### src/rtl/pwm_gate_driver.sv
// Half-bridge gate driver: dead-time insertion, minimum pulse widths and a latched overcurrent fault.
// Optional bootstrap precharge on enable, selected by defining BOOTSTRAP_PRECHARGE_EN.
module pwm_gate_driver #(
    parameter int DEAD_CYCLES      = 20,
    parameter int MIN_PULSE        = 10,
    parameter int FAULT_HOLD       = 2000,
    parameter int PRECHARGE_CYCLES = 4000
) (
    input  logic clock,
    input  logic reset,
    input  logic pwm_in,
    input  logic en_in,
    input  logic ocp,
    input  logic fault_clr,
    output logic gate_h,
    output logic gate_l,
    output logic fault,
    output logic active
);

    typedef enum logic [2:0] {
        ST_OFF       = 3'd0,
        ST_LOW       = 3'd1,
        ST_DEAD_TO_H = 3'd2,
        ST_HIGH      = 3'd3,
        ST_DEAD_TO_L = 3'd4,
        ST_FAULT     = 3'd5
    } state_t;

    localparam logic [15:0] DEAD_LAST = 16'(DEAD_CYCLES - 1);
    localparam logic [15:0] MIN_LAST  = 16'(MIN_PULSE - 1);
    localparam logic [15:0] HOLD_LAST = 16'(FAULT_HOLD - 1);
    localparam logic [15:0] PRE_LAST  = 16'(PRECHARGE_CYCLES - 1);
    localparam logic [15:0] CNT_MAX   = 16'hFFFF;

`ifdef BOOTSTRAP_PRECHARGE_EN
    localparam logic PRECHARGE_ON = 1'b1;
`else
    localparam logic PRECHARGE_ON = 1'b0;
`endif

    state_t      state_r;
    state_t      next_s;
    logic [15:0] cnt_r;
    logic        restart_s;
    logic        ocp_meta_r;
    logic        ocp_sync_r;
    // Set once the high side has conducted since the low side last did; OFF must then cover the dead time.
    logic        h_used_r;
    logic        precharge_r;

    // Two-flop synchroniser for the asynchronous overcurrent comparator.
    always_ff @(posedge clock) begin
        if (reset) begin
            ocp_meta_r <= 1'b0;
            ocp_sync_r <= 1'b0;
        end else begin
            ocp_meta_r <= ocp;
            ocp_sync_r <= ocp_meta_r;
        end
    end

    // Next-state decision with priority ocp > disable > normal sequencing.
    always_comb begin
        next_s    = state_r;
        restart_s = 1'b0;
        if (ocp_sync_r) begin
            next_s = ST_FAULT;
        end else if (!en_in && (state_r != ST_FAULT)) begin
            next_s = ST_OFF;
        end else begin
            case (state_r)
                ST_OFF: begin
                    if (!h_used_r || (cnt_r >= DEAD_LAST)) next_s = ST_LOW;
                    else                                    next_s = ST_OFF;
                end
                ST_LOW: begin
                    if (precharge_r) begin
                        // Precharge done: restart the counter so the minimum on-time starts afresh.
                        if (cnt_r >= PRE_LAST) restart_s = 1'b1;
                        else                   restart_s = 1'b0;
                    end else if (pwm_in && (cnt_r >= MIN_LAST)) begin
                        next_s = ST_DEAD_TO_H;
                    end else begin
                        next_s = ST_LOW;
                    end
                end
                ST_DEAD_TO_H: begin
                    if (!pwm_in)                 next_s = ST_LOW;
                    else if (cnt_r == DEAD_LAST) next_s = ST_HIGH;
                    else                         next_s = ST_DEAD_TO_H;
                end
                ST_HIGH: begin
                    if (!pwm_in && (cnt_r >= MIN_LAST)) next_s = ST_DEAD_TO_L;
                    else                                next_s = ST_HIGH;
                end
                ST_DEAD_TO_L: begin
                    if (pwm_in)                  next_s = ST_HIGH;
                    else if (cnt_r == DEAD_LAST) next_s = ST_LOW;
                    else                         next_s = ST_DEAD_TO_L;
                end
                ST_FAULT: begin
                    if (fault_clr && (cnt_r >= HOLD_LAST)) next_s = ST_OFF;
                    else                                   next_s = ST_FAULT;
                end
                default: next_s = ST_OFF;
            endcase
        end
    end

    // State, counter and outputs all registered on the same edge, outputs decoded from the next state.
    always_ff @(posedge clock) begin
        if (reset) begin
            state_r     <= ST_OFF;
            cnt_r       <= 16'd0;
            h_used_r    <= 1'b0;
            precharge_r <= 1'b0;
            gate_h      <= 1'b0;
            gate_l      <= 1'b0;
            fault       <= 1'b0;
            active      <= 1'b0;
        end else begin
            state_r <= next_s;
            if ((next_s != state_r) || restart_s) cnt_r <= 16'd0;
            else if (cnt_r != CNT_MAX)            cnt_r <= cnt_r + 16'd1;
            else                                  cnt_r <= cnt_r;

            if (next_s == ST_HIGH)     h_used_r <= 1'b1;
            else if (next_s == ST_LOW) h_used_r <= 1'b0;
            else                       h_used_r <= h_used_r;

            if (PRECHARGE_ON && (state_r == ST_OFF) && (next_s == ST_LOW)) precharge_r <= 1'b1;
            else if ((next_s != ST_LOW) || restart_s)                      precharge_r <= 1'b0;
            else                                                           precharge_r <= precharge_r;

            gate_h <= (next_s == ST_HIGH);
            gate_l <= (next_s == ST_LOW);
            fault  <= (next_s == ST_FAULT);
            active <= (next_s == ST_LOW) || (next_s == ST_DEAD_TO_H) ||
                      (next_s == ST_HIGH) || (next_s == ST_DEAD_TO_L);
        end
    end

endmodule

### config.mk
export PLATFORM = ihp-sg13g2
export DESIGN_NAME = pwm_gate_driver
export DESIGN_NICKNAME = d
export VERILOG_FILES = /design/src/rtl/pwm_gate_driver.sv
export SDC_FILE = /design/constraint.sdc
export NUM_CORES = 1
export LEC_CHECK = 0
export BUFFER_PORTS_ARGS = -buffer_cell sg13g2_buf_2
export CORE_ASPECT_RATIO = 2
export CORE_MARGIN = 20
export CORE_UTILIZATION = 40
export DETAILED_ROUTE_END_ITERATION = 10
export MAX_ROUTING_LAYER = Metal4
export SLEW_MARGIN = 20
export SYNTH_ARGS = -nofsm -noshare
export SYNTH_HDL_FRONTEND = slang
export SYNTH_SLANG_ARGS = --single-unit
### constraint.sdc
create_clock -name clock -period 1.9 [get_ports clock]
set_input_delay 0.38 -clock clock [delete_from_list [all_inputs] [get_ports clock]]
set_output_delay 0.38 -clock clock [all_outputs]
set_load 0.02 [all_outputs]
Yosys cells after proc, flatten, opt, wreduce, memory -nomap -nowiden
Cells that the tools add are included.
- muxes and demuxes: 13
- $lt $le $gt $ge: 3
- $add $sub $neg: 1
- eq/ne operators: 14
- reduce and logical (&&, ||, !) cells: 14
- operators with widths (operator ; number):
    $mux W3 ; 6
    $pmux W3 S6 ; 1
    $add A16 B1 Y16 const B ; 1
    $eq A16 B5 Y1 const B ; 1
    $ge A16 B11 Y1 const B ; 1
    $ge A16 B4 Y1 const B ; 1
    $ge A16 B5 Y1 const B ; 1
    $ne A16 B16 Y1 const B ; 1
    $eq A3 B2 Y1 const B ; 4
    $eq A3 B3 Y1 const B ; 4
    $eq A3 B1 Y1 const B ; 2
    $logic_and A1 B1 Y1 ; 4
    $logic_or A1 B1 Y1 ; 4
    $mux W1 ; 4
    $mux W2 ; 2
    $logic_not A1 Y1 ; 3
    $logic_not A3 Y1 ; 1
    $ne A3 B3 Y1 ; 1
    $ne A3 B3 Y1 const B ; 1
    $reduce_bool A2 Y1 ; 1
    $reduce_or A2 Y1 ; 1
- input port bits: 6
- register bits after elaboration: 26
- logic and storage cells: 54

Longest topological paths before layout
Gate-level depths: netlist of run 1.
- depth in word-level cells: 10
- depth in mapped cells: 9
- gate-level depth less buffers: 6

Worst setup path after synthesis of run 1
No wires, ideal clock.
- kind: in2reg
- start: in pwm_in
- end: reg cnt_r[9]
- setup time: 0.135 ns
- arrival time: 1.348 ns
- stages: 8
- required time: 1.765 ns
- slack: 0.417 ns
- path buffers: 2
- cells stage by stage: buf_1 -> nand3b_1 -> o21ai_1 -> o21ai_1 -> a221oi_1 -> inv_2 -> buf_8 -> nor4_2
- word-level cells in the longest chain between the ends: 8
- elaborated cells between the ends (all ways): 12
- ends and longest elaborated chain (what ; RTL line ; source):
    start: declaration ; 11 ; input logic pwm_in,
    $logic_not A1 Y1 ; 94 ; if (!pwm_in && (cnt_r >= MIN_LAST)) next_s = ST_DEAD_TO_L;
    $logic_and A1 B1 Y1 ; 94 ;
    $mux W3 ; 94 ;
    $pmux W3 S6 (*) ; 72 ; case (state_r)
    $mux W3 (*) ; 69 ; end else if (!en_in && (state_r != ST_FAULT)) begin
    $mux W3 (*) ; 67 ; if (ocp_sync_r) begin
    $ne A3 B3 Y1 (*) ; 124 ; if ((next_s != state_r) || restart_s) cnt_r <= 16'd0;
    $reduce_or A2 Y1 (no line) (*) ; - ;
    end signal: assignment ; 125 ; else if (cnt_r != CNT_MAX) cnt_r <= cnt_r + 16'd1;
    end signal: assignment ; 126 ; else cnt_r <= cnt_r;
    end: declaration ; 44 ; logic [15:0] cnt_r;
Mark *: on every way between the ends. The rest lies on a longest branch, timed or not.
A chain may end at the register's enable or synchronous reset.

Worst setup path in the final report of run 1
- start: reg cnt_r[5]
- end: reg cnt_r[5]
- word-level cells in the longest chain between the ends: 8
- elaborated cells between the ends (all ways): 23
- ends and longest elaborated chain (what ; RTL line ; source):
    $ge A16 B11 Y1, or another cell as far along ; 103 ; if (fault_clr && (cnt_r >= HOLD_LAST)) next_s = ST_OFF;
    $logic_and A1 B1 Y1, or another cell as far along ; 103 ;
    $mux W3, or another cell as far along ; 103 ;
    $pmux W3 S6 ; 72 ;
    $mux W3 ; 69 ;
    $mux W3 ; 67 ;
    $ne A3 B3 Y1 ; 124 ;
    $reduce_or A2 Y1 (no line) ; - ;
Several ways; a longest one is shown, not always the timed one.

==> results of run 1 <==
## flip-flops by register name, summed over array words and instances, names as in the netlist
| name | flops |
|---|---|
| gate_l | 1 |
| ocp_meta_r | 1 |
| active | 1 |
| ocp_sync_r | 1 |
| cnt_r | 16 |
| gate_h | 1 |
| state_r | 3 |
| fault | 1 |
| h_used_r | 1 |
## path summary, 6_finish.rpt
| path | end | slack [ns] | cells past startpoint |
|---|---|---|---|
| hold / removal | ocp_sync_r | 0.26 | 1 |
| setup reg to reg | cnt_r[5] | 0.16 | 7 |
| hold reg to reg | ocp_sync_r | 0.26 | 1 |
| setup / recovery | cnt_r[5] | 0.16 | 7 |
## metal layers
layer   track usage  up-vias  share of wire
Metal5            -        -              0
Metal4      0.00388        0          0.073
Metal3       0.0516       46           0.33
Metal2        0.143      682           0.60
Metal1            -      800              -
## power groups by stage
stage | clock, mW | combinational (mW) | sequential (mW)
after floorplan | 0 | 0.0844 | 0.769
after global placement | 0 | 0.102 | 0.769
after detailed placement | 0 | 0.104 | 0.770
after CTS | 0.225 | 0.104 | 0.759
after global routing | 0.239 | 0.118 | 0.759
final | 0.215 | 0.107 | 0.759
## per-stage QoR
step           hold WS (ns)  utilization
2_1_floorplan         0.246            -
3_3_place_gp          0.253        0.448
3_5_place_dp          0.251        0.449
4_1_cts               0.265        0.460
5_1_grt               0.277        0.461
6_report              0.262        0.461
## logic make-up (layout without fill, tap and decap cells)
family          count (synthesis)  in the layout  share of synthesized area
simple gates                  103            103                      0.365
compound gates                 32             32                      0.107
flops                          26             26                      0.406
buf+inv                        21             41                     0.0613
xor+xnor                        9              9                     0.0416
mux                             3              3                     0.0173
other cells                     1             26                    0.00231
## area by class of cell
class,instances,area [um^2]
multi-input cells,147,1670
clock inverters,2,10.9
flip-flops and latches,26,1270
clock buffers,5,72.6
inverters,8,45.4
tie cells,26,189
repair buffers,26,220
fillers,475,4070
## critical path, cell delays in order, from the launching register on
cell	delay, ns
dfrbpq_1	0.25
nor4_2	0.18
nand4_1	0.21
o21ai_1	0.15
nor2b_1	0.22
mux2_1	0.26
buf_2	0.17
nor4_2	0.15
## Yosys cell counts, types with 2 or more instances
master / n / area share
a21o_1: 6 / 0.024
a21oi_1: 7 / 0.020
a221oi_1: 4 / 0.018
and2_1: 10 / 0.029
and4_1: 6 / 0.028
buf_1: 6 / 0.014
buf_2: 3 / 0.0087
buf_4: 2 / 0.0092
buf_8: 2 / 0.015
dfrbpq_1: 26 / 0.41
inv_1: 7 / 0.012
mux2_1: 3 / 0.017
nand2_1: 9 / 0.021
nand2b_1: 3 / 0.0087
nand3_1: 10 / 0.029
nand3b_1: 4 / 0.016
nand4_1: 10 / 0.035
nor2_1: 9 / 0.021
nor2b_1: 12 / 0.035
nor3_1: 8 / 0.023
nor4_1: 6 / 0.021
nor4_2: 12 / 0.083
o21ai_1: 14 / 0.040
xnor2_1: 3 / 0.014
xor2_1: 6 / 0.028
==> summary.md, run 1 <==
| Metric | Value |
|---|---|
| Post-route ant nets | 0 |
| Setup TNS | 0 ns |
| Worst skew pair latency | 0.19 ns |
| DR WL Metal3 | 1.76 mm |
| DRC Markers | 0 |
| Slew Limit Fails | 0 |
| Fin. Hold Viols | 0 |
| IR drop worst, VDD | 0.00411 V |
| Port Buffers | 9 |
| Max Fanout on Critical Path | 8 |
| Crit path capture type | flop |
| Share of layout cells above drive strength 1 | 0.138 |
| Gate power share | 0.099 |
| H-tree depth | 2 |
| Fin crit share | 0.915 |
| CTS tree | built |
| Psw | 0.188 mW |
| Final Instance Count excl. Fillers | 240 |
| CTS Buf Count | 5 |
| Gr ovfl total | 0 |
| RSZ-0062 raised after global routing | false |
| Number of max-cap violations | 0 |
| IO Pins | 10 |
| Avg Cell Area, Syn | 16.1 um^2 |
| PnR worst setup slack | 0.161 ns |
| Die area | 17000 um^2 |
| Worst Clk Skew | 0.00206 ns |
| Tap cells | 0 |
| CP Class | flop to flop |
| Area growth, synth to finish | 10.8% |
| Vias | 1528 |
| Cells after Synth | 195 |
| Root buf cell | buf_4 |
| Yosys cell types | 32 |
| Final Wtd Congestion | 0.553 |
| Sw Ratio | 0.174 |
| Max Clk Rate | 575 MHz |
| Clock power frac | 0.198 |
| Lkg Pwr | 263 nW |
| Tightest Pin Transition | 0.248 ns |
| Req. time, crit path | 1.95 ns |
| FF-to-FF Start | cnt_r[5] |
| Reg power frac | 0.702 |
| Post-CTS setup buffers | 0 |
| # resized after CTS | 0 |
| Routed WL | 5.39 mm |
| Main synth FF type | dfrbpq_1 |
| Number of global-route vias before repair | 1461 |
| Internal Power | 0.893 mW |
| Power Dens Cells | 311 nW/um^2 |
| Status | finished, final reports clean |
| Crit path from | cnt_r[5] |
| Final min period | 1.74 ns |
| GRT Overall Usage | 0.0644 |
| Core area | 7550 um^2 |
| Drt initial violations | 118 |
| Crit path launch type | flop |
| First-pass GRT wire length | 8.50 mm |
| Metal2 wire length | 3.24 mm |
| Largest net degree at the start of global routing | 9 |
| Dpl ws | 0.0907 ns |
| Seq/Total Area, Yosys | 0.406 |
| DRT Pass-1 Iters | 4 |
| Final setup vio count | 0 |
| Number of antenna diodes | 0 |
| Post-Syn Area | 3140 um^2 |
| Hold buffers post-CTS | 0 |
| Post-DP HPWL | 4.40 mm |
| Power consumption | 1.08 mW |
| Hold Path Origin | ocp_meta_r |
| Num Clock Sinks | 26 |
| Via-to-Cell Ratio | 6.37 |
| Pins over their fanout limit | 0 |
| Clk pin slew, worst setup/hold paths | 0.05 ns |
| Drt wl/cell | 22.4 um |
| Initial antenna violation count | 0 |
| Hold Crit Class | flop to flop |
| Flops & latches, synth | 26 |
| Nets | 246 |
| Design area | 3480 um^2 |
| Wire length on Metal4 | 393 um |
| Initial cell density of the core | 0.416 |
| Row count | 32 |
| Commonest non-fill, non-tap cells in the layout | dfrbpq_1, tiehi, o21ai_1, buf_2 |
| Clock Tree Buf Depth | 2 |
| Cell Area, Placed | 3390 um^2 |
| Worst slew margin | 0.901 |
| YS warnings | 1 |
| Critical Path AT | 1.79 ns |
| Die width | 103 um |
| Die Y-Extent | 165 um |
| Placed cells | 233 |
Power figures use the tool's default switching activity.
==> run 2, diff against run 1 <==
CELL_PAD_IN_SITES_DETAIL_PLACEMENT = 1   (was default)
CELL_PAD_IN_SITES_GLOBAL_PLACEMENT = 2   (was default)
PLACE_DENSITY_LB_ADDON = 0.1   (was default)
==> run 2 against run 1 <==
Net effect: critical endpoint is now cnt_r[3]; utilization decreased by 0.38 points; cell count shrank 1.3%; register-to-register slack worse by 0.03 ns; clock-buffer cell count unchanged; clock power is 2% higher; combinational power fell by 6%; non-clock buffer count fell by 3; total power about the same; first-iteration DRC count decreased by 36%; hold slack gained 0.0069 ns; maximum frequency fell by 1.8%; setup slack worse by 0.032 ns.
==> summary.md, run 2 (synthesis results as in run 1) <==
| Metric | Value |
|---|---|
| Row count | 32 |
| Hold Crit Class | flop to flop |
| Slew Limit Fails | 0 |
| Vias | 1519 |
| CP Class | flop to flop |
| Worst Clk Skew | 0.00222 ns |
| First-pass GRT wire length | 9.86 mm |
| H-tree depth | 2 |
| Post-DP HPWL | 5.03 mm |
| DRC Markers | 0 |
| Core area | 7550 um^2 |
| Commonest non-fill, non-tap cells in the layout | dfrbpq_1, tiehi, o21ai_1, nor4_2, buf_1 |
| Die area | 17000 um^2 |
| GRT Overall Usage | 0.0747 |
| Fin crit share | 0.932 |
| Req. time, crit path | 1.94 ns |
| Number of max-cap violations | 0 |
| Root buf cell | buf_4 |
| Initial antenna violation count | 0 |
| Post-route core utilization | 0.457 |
| IR drop worst, VDD | 0.00219 V |
| Largest net degree at the start of global routing | 9 |
| Max reg flops | 16 |
| Final Wtd Congestion | 0.553 |
| IO Pins | 10 |
| Crit path capture type | flop |
| Pins over their fanout limit | 0 |
| Fin. Hold Viols | 0 |
| Status | finished, final reports clean |
| Number of antenna diodes | 0 |
| Via-to-Cell Ratio | 6.41 |
| Area growth, synth to finish | 9.83% |
| Worst slew margin | 0.856 |
| Tap cells | 0 |
| Biggest regs | cnt_r x16, state_r x3 |
| Metal2 wire length | 3.94 mm |
| Crit path launch type | flop |
| Clock Tree Buf Depth | 2 |
| Port Buffers | 9 |
| Cell Area, Placed | 3350 um^2 |
| Number of global-route vias before repair | 1514 |
| DR WL Metal3 | 1.82 mm |
| Final min period | 1.77 ns |
| Power Dens Cells | 314 nW/um^2 |
| Share of layout cells above drive strength 1 | 0.131 |
| CTS Buf Count | 5 |
| Die width | 103 um |
| Tightest Pin Transition | 0.361 ns |
| Num Clock Sinks | 26 |
| Drt wl/cell | 26.0 um |
| Final Instance Count excl. Fillers | 237 |
| Clk pin slew, worst setup/hold paths | 0.05 ns |
| Nets | 243 |
| Worst skew pair latency | 0.19 ns |
| Fill count | 555 |
| Post-route ant nets | 0 |
| Hold buffers post-CTS | 0 |
| Critical Path AT | 1.81 ns |
| Max Clk Rate | 565 MHz |
| Final setup vio count | 0 |
| Biggest register | cnt_r |
| Routed WL | 6.16 mm |
| Lkg Pwr | 241 nW |
| Max Fanout on Critical Path | 7 |
| Initial cell density of the core | 0.416 |
| Design area | 3450 um^2 |
| Wire length on Metal4 | 404 um |
| Drt initial violations | 76 |
| CTS tree | built |
| Placed cells | 229 |
| DRT Pass-1 Iters | 4 |
| Gr ovfl total | 0 |
| Die Y-Extent | 165 um |
-- run 2: worst paths after layout --
path / from / endpoint / slack (ns) / cells after the start
min: ocp_meta_r / ocp_sync_r / 0.27 / 1
max reg2reg: cnt_r[5] / cnt_r[3] / 0.13 / 8
min reg2reg: ocp_meta_r / ocp_sync_r / 0.27 / 1
max: cnt_r[5] / cnt_r[3] / 0.13 / 8
-- run 2: where the power goes --
part,switching (mW),internal (mW)
Clock,0.119,0.101
Sequential,0.00786,0.752
Combinational,0.0664,0.0344
Total,0.193,0.887
-- run 2: critical path, stage by stage (launching register included) --
cell	delay, ns
dfrbpq_1	0.24
nor4_2	0.21
nand4_1	0.17
buf_2	0.13
o21ai_1	0.10
nor2b_2	0.17
mux2_1	0.26
buf_1	0.18
nor4_1	0.17
-- run 2: repair_timing --
item | CTS | global route
endpoints found under the setup margin | 0 | 14
gates resized for setup | 0 | 1
setup buffers | 0 | 1
hold endpoints to repair | 0 | 0
-- run 2: cell type report --
cell class                      instances  area [um^2]  area share
Multi-Input combinational cell        147         1670       0.484
Tie cell                               26          189      0.0547
Clock inverter                          2         10.9     0.00316
Inverter                                8         45.4      0.0132
Sequential cell                        26         1270       0.369
Timing Repair Buffer                   23          187      0.0542
Clock buffer                            5         72.6      0.0211
-- run 2: through the flow --
step | hold WS (ns) | power (mW) | setup TNS, ns | worst slack (ns)
2_1_floorplan | 0.246 | 0.853 | 0 | 0.417
3_3_place_gp | 0.250 | 0.869 | 0 | 0.0156
3_5_place_dp | 0.255 | 0.871 | 0 | 0.0426
4_1_cts | 0.272 | 1.09 | 0 | 0.0234
5_1_grt | 0.285 | 1.12 | -0.00966 | -0.00608
6_report | 0.269 | 1.08 | 0 | 0.129
-- run 2: metal layers --
layer   track usage  vias up  share of wire
Metal4      0.00239        0          0.066
Metal2        0.177      677           0.64
Metal1            -      790              -
Metal3       0.0533       52           0.30
Metal5            -        -              0
==> run 3, diff against run 2 <==
ABC_AREA = 1   (was default)
CORE_ASPECT_RATIO = default   (was 2)
CORE_UTILIZATION = 39   (was 40)
==> run 3 against run 2 <==
Net effect: sequential share of layout area grew 1.8 points; non-clock buffer count shrank 8; global-route usage shrank 1.2 points; clock-buffer cell count is the same; register-to-register slack gained 0.11 ns; sequential cell count is the same; setup slack gained 0.11 ns; area after synthesis shrank 6.6%; routed wire length shrank 21%; cell area shrank 4.7%; clock power is essentially flat; via count shrank 16%; critical endpoint is now cnt_r[6].
==> summary.md, run 3 <==
| Metric | Value |
|---|---|
| Status | finished, final reports clean |
| Area growth, synth to finish | 12.0% |
| Worst Clk Skew | 0.00675 ns |
| Number of global-route vias before repair | 1423 |
| Max reg flops | 16 |
| Worst skew pair latency | 0.20 ns |
| Crit path launch type | flop |
| GRT Overall Usage | 0.0628 |
| Most common cell in the netlist | nand2_1 |
| Crit path largest cell delay | 0.24 ns |
| Clock power frac | 0.212 |
| Synth top area share | 0.434 |
| Pins over their fanout limit | 0 |
| Drt initial violations | 49 |
| CTS tree | built |
| First-pass GRT wire length | 8.18 mm |
| Clock Tree Buf Depth | 2 |
| Commonest non-fill, non-tap cell in the layout | nand2_1 |
| Via-to-Cell Ratio | 5.02 |
| Tightest Pin Transition | 0.267 ns |
| Clk pin slew, worst setup/hold paths | 0.05 ns |
| Core area | 7190 um^2 |
| Fin crit share | 0.875 |
| Seq/Total Area, Yosys | 0.434 |
| Biggest regs | cnt_r x16, state_r x3 |
| Die width | 127 um |
| Initial antenna violation count | 0 |
| Crit path from | cnt_r[9] |
| Psw | 0.175 mW |
| Num Clock Sinks | 26 |
| Cell mode on critical path | nand2_1 |
| Placed cells | 246 |
| Crit path capture type | flop |
| Max Clk Rate | 602 MHz |
| Synth top cells by count | nand2_1, inv_1, dfrbpq_1, nor2_1, nand2_2 |
| Port Buffers | 9 |
| Gate power share | 0.069 |
| Die area | 16100 um^2 |
| Number of max-cap violations | 0 |
| IR drop worst, VDD | 0.00225 V |
| Largest net degree at the start of global routing | 9 |
| Share of layout cells above drive strength 1 | 0.205 |
| RSZ-0062 raised after global routing | false |
| Hold Path Origin | ocp_meta_r |
| Avg Cell Area, Syn | 14.0 um^2 |
| Yosys cell types | 26 |
| Tap cells | 0 |
| Post-DP HPWL | 3.99 mm |
| Critical Path AT | 1.74 ns |
| Number of antenna diodes | 0 |
| Final Instance Count excl. Fillers | 254 |
| Cells after Synth | 210 |
| IO Pins | 10 |
| DRC Markers | 0 |
| Setup TNS | 0 ns |
| Power consumption | 1.05 mW |
| # resized after CTS | 0 |
| Biggest register | cnt_r |
| Die Y-Extent | 127 um |
| Lkg Pwr | 228 nW |
| Gr ovfl total | 0 |
| Root buf cell | buf_4 |
| Req. time, crit path | 1.97 ns |
| FF-to-FF Start | cnt_r[9] |
| Worst path cell trace | nand2_1, nor3_2, nand2_1, nand2b_1, nand2_1, nand2_1, nand2_1, nor2_1, nand2_2, nand2_2, nand3_1, nand2_2, nand2_2, buf_1, nor2b_1 |
| Routed WL | 4.87 mm |
| Row count | 22 |
| Final Wtd Congestion | 0.577 |
| DRT Pass-1 Iters | 4 |
| Max Fanout on Critical Path | 7 |
| Final hold slack | 0.257 ns |
| Flops & latches, synth | 26 |
| Commonest non-fill, non-tap cells in the layout | nand2_1, inv_1, dfrbpq_1, tiehi, nor2_1 |
| Hold Crit Class | flop to flop |
| Area leader, netlist | dfrbpq_1 |
| Initial cell density of the core | 0.408 |
| Worst slew margin | 0.893 |
| Final min period | 1.66 ns |
| H-tree depth | 2 |
| YS warnings | 1 |
| Internal Power | 0.878 mW |
| Reg power frac | 0.719 |
| Slowest cell on the critical path | dfrbpq_1 |
| CTS Buf Count | 5 |
| Drt wl/cell | 19.2 um |
| Power Dens Cells | 321 nW/um^2 |
| Final setup vio count | 0 |
| Post-route core utilization | 0.457 |
| Vias | 1274 |
| Slew Limit Fails | 0 |
| Nets | 260 |
| Fill count | 539 |
| Fin. Hold Viols | 0 |
| Area contributors post-synth | dfrbpq_1, nand2_1, nand2_2 |
| CP Class | flop to flop |
| Post-route ant nets | 0 |
| Sw Ratio | 0.166 |
| Post-Syn Area | 2930 um^2 |
| Main synth FF type | dfrbpq_1 |
[run 3: what timing repair did]
action,4_1_cts,5_1_grt
setup endpoints to repair,0,7
hold buffers,0,0
setup buffers,0,1
[run 3: worst paths after layout]
| check | endpoint | slack, ns | cells past startpoint |
|---|---|---|---|
| worst min register to register | ocp_sync_r | 0.26 | 1 |
| worst max-delay path | cnt_r[6] | 0.24 | 15 |
| worst max register to register | cnt_r[6] | 0.24 | 15 |
| worst min-delay path | ocp_sync_r | 0.26 | 1 |
[run 3: cells by family after synthesis]
kind of cell / Yosys count / synth area share
other: 1 / 0.00248
DFF: 26 / 0.434
and+or+nand+nor: 133 / 0.416
xor gates and xnor gates: 10 / 0.0495
AOI/OAI and AO/OA: 9 / 0.0285
buffers and inverters: 31 / 0.0693
[run 3: per-stage QoR]
stage                     area (um^2)  setup slack (ns)
final                            3280             0.238
after global routing             3280            0.0169
after CTS                        3270             0.156
after detailed placement         3190             0.190
after global placement           3190             0.220
after floorplan                  3110             0.555
[run 3: power groups by stage]
stage,Sequential [mW],Combinational [mW],Clock [mW]
6_report,0.757,0.0727,0.223
5_1_grt,0.756,0.0830,0.249
4_1_cts,0.756,0.0735,0.231
3_5_place_dp,0.768,0.0728,0
3_3_place_gp,0.767,0.0716,0
2_1_floorplan,0.768,0.0544,0
[run 3: layout make-up]
class                   instances  area (um^2)  area share
multi-input cells             152         1450       0.441
flip-flops and latches         26         1270       0.388
tie cells                      26          189      0.0575
inverters                      28          158      0.0481
repair buffers                 15          132      0.0403
clock buffers                   5         72.6      0.0221
clock inverters                 2         10.9     0.00331
[run 3: metal layers]
metal | up-vias | track usage | wire [um]
Metal4 | 0 | 0 | 49
Metal1 | 735 | - | -
Metal5 | - | - | 0
Metal2 | 531 | 0.111 | 2750
Metal3 | 8 | 0.0738 | 2070
[run 3: critical path, delay by kind of cell (launching register included)]
kind / cells / cell delay, ns
and+or+nand+nor: 14 / 1.17
buffers and inverters: 1 / 0.15
DFF: 1 / 0.24
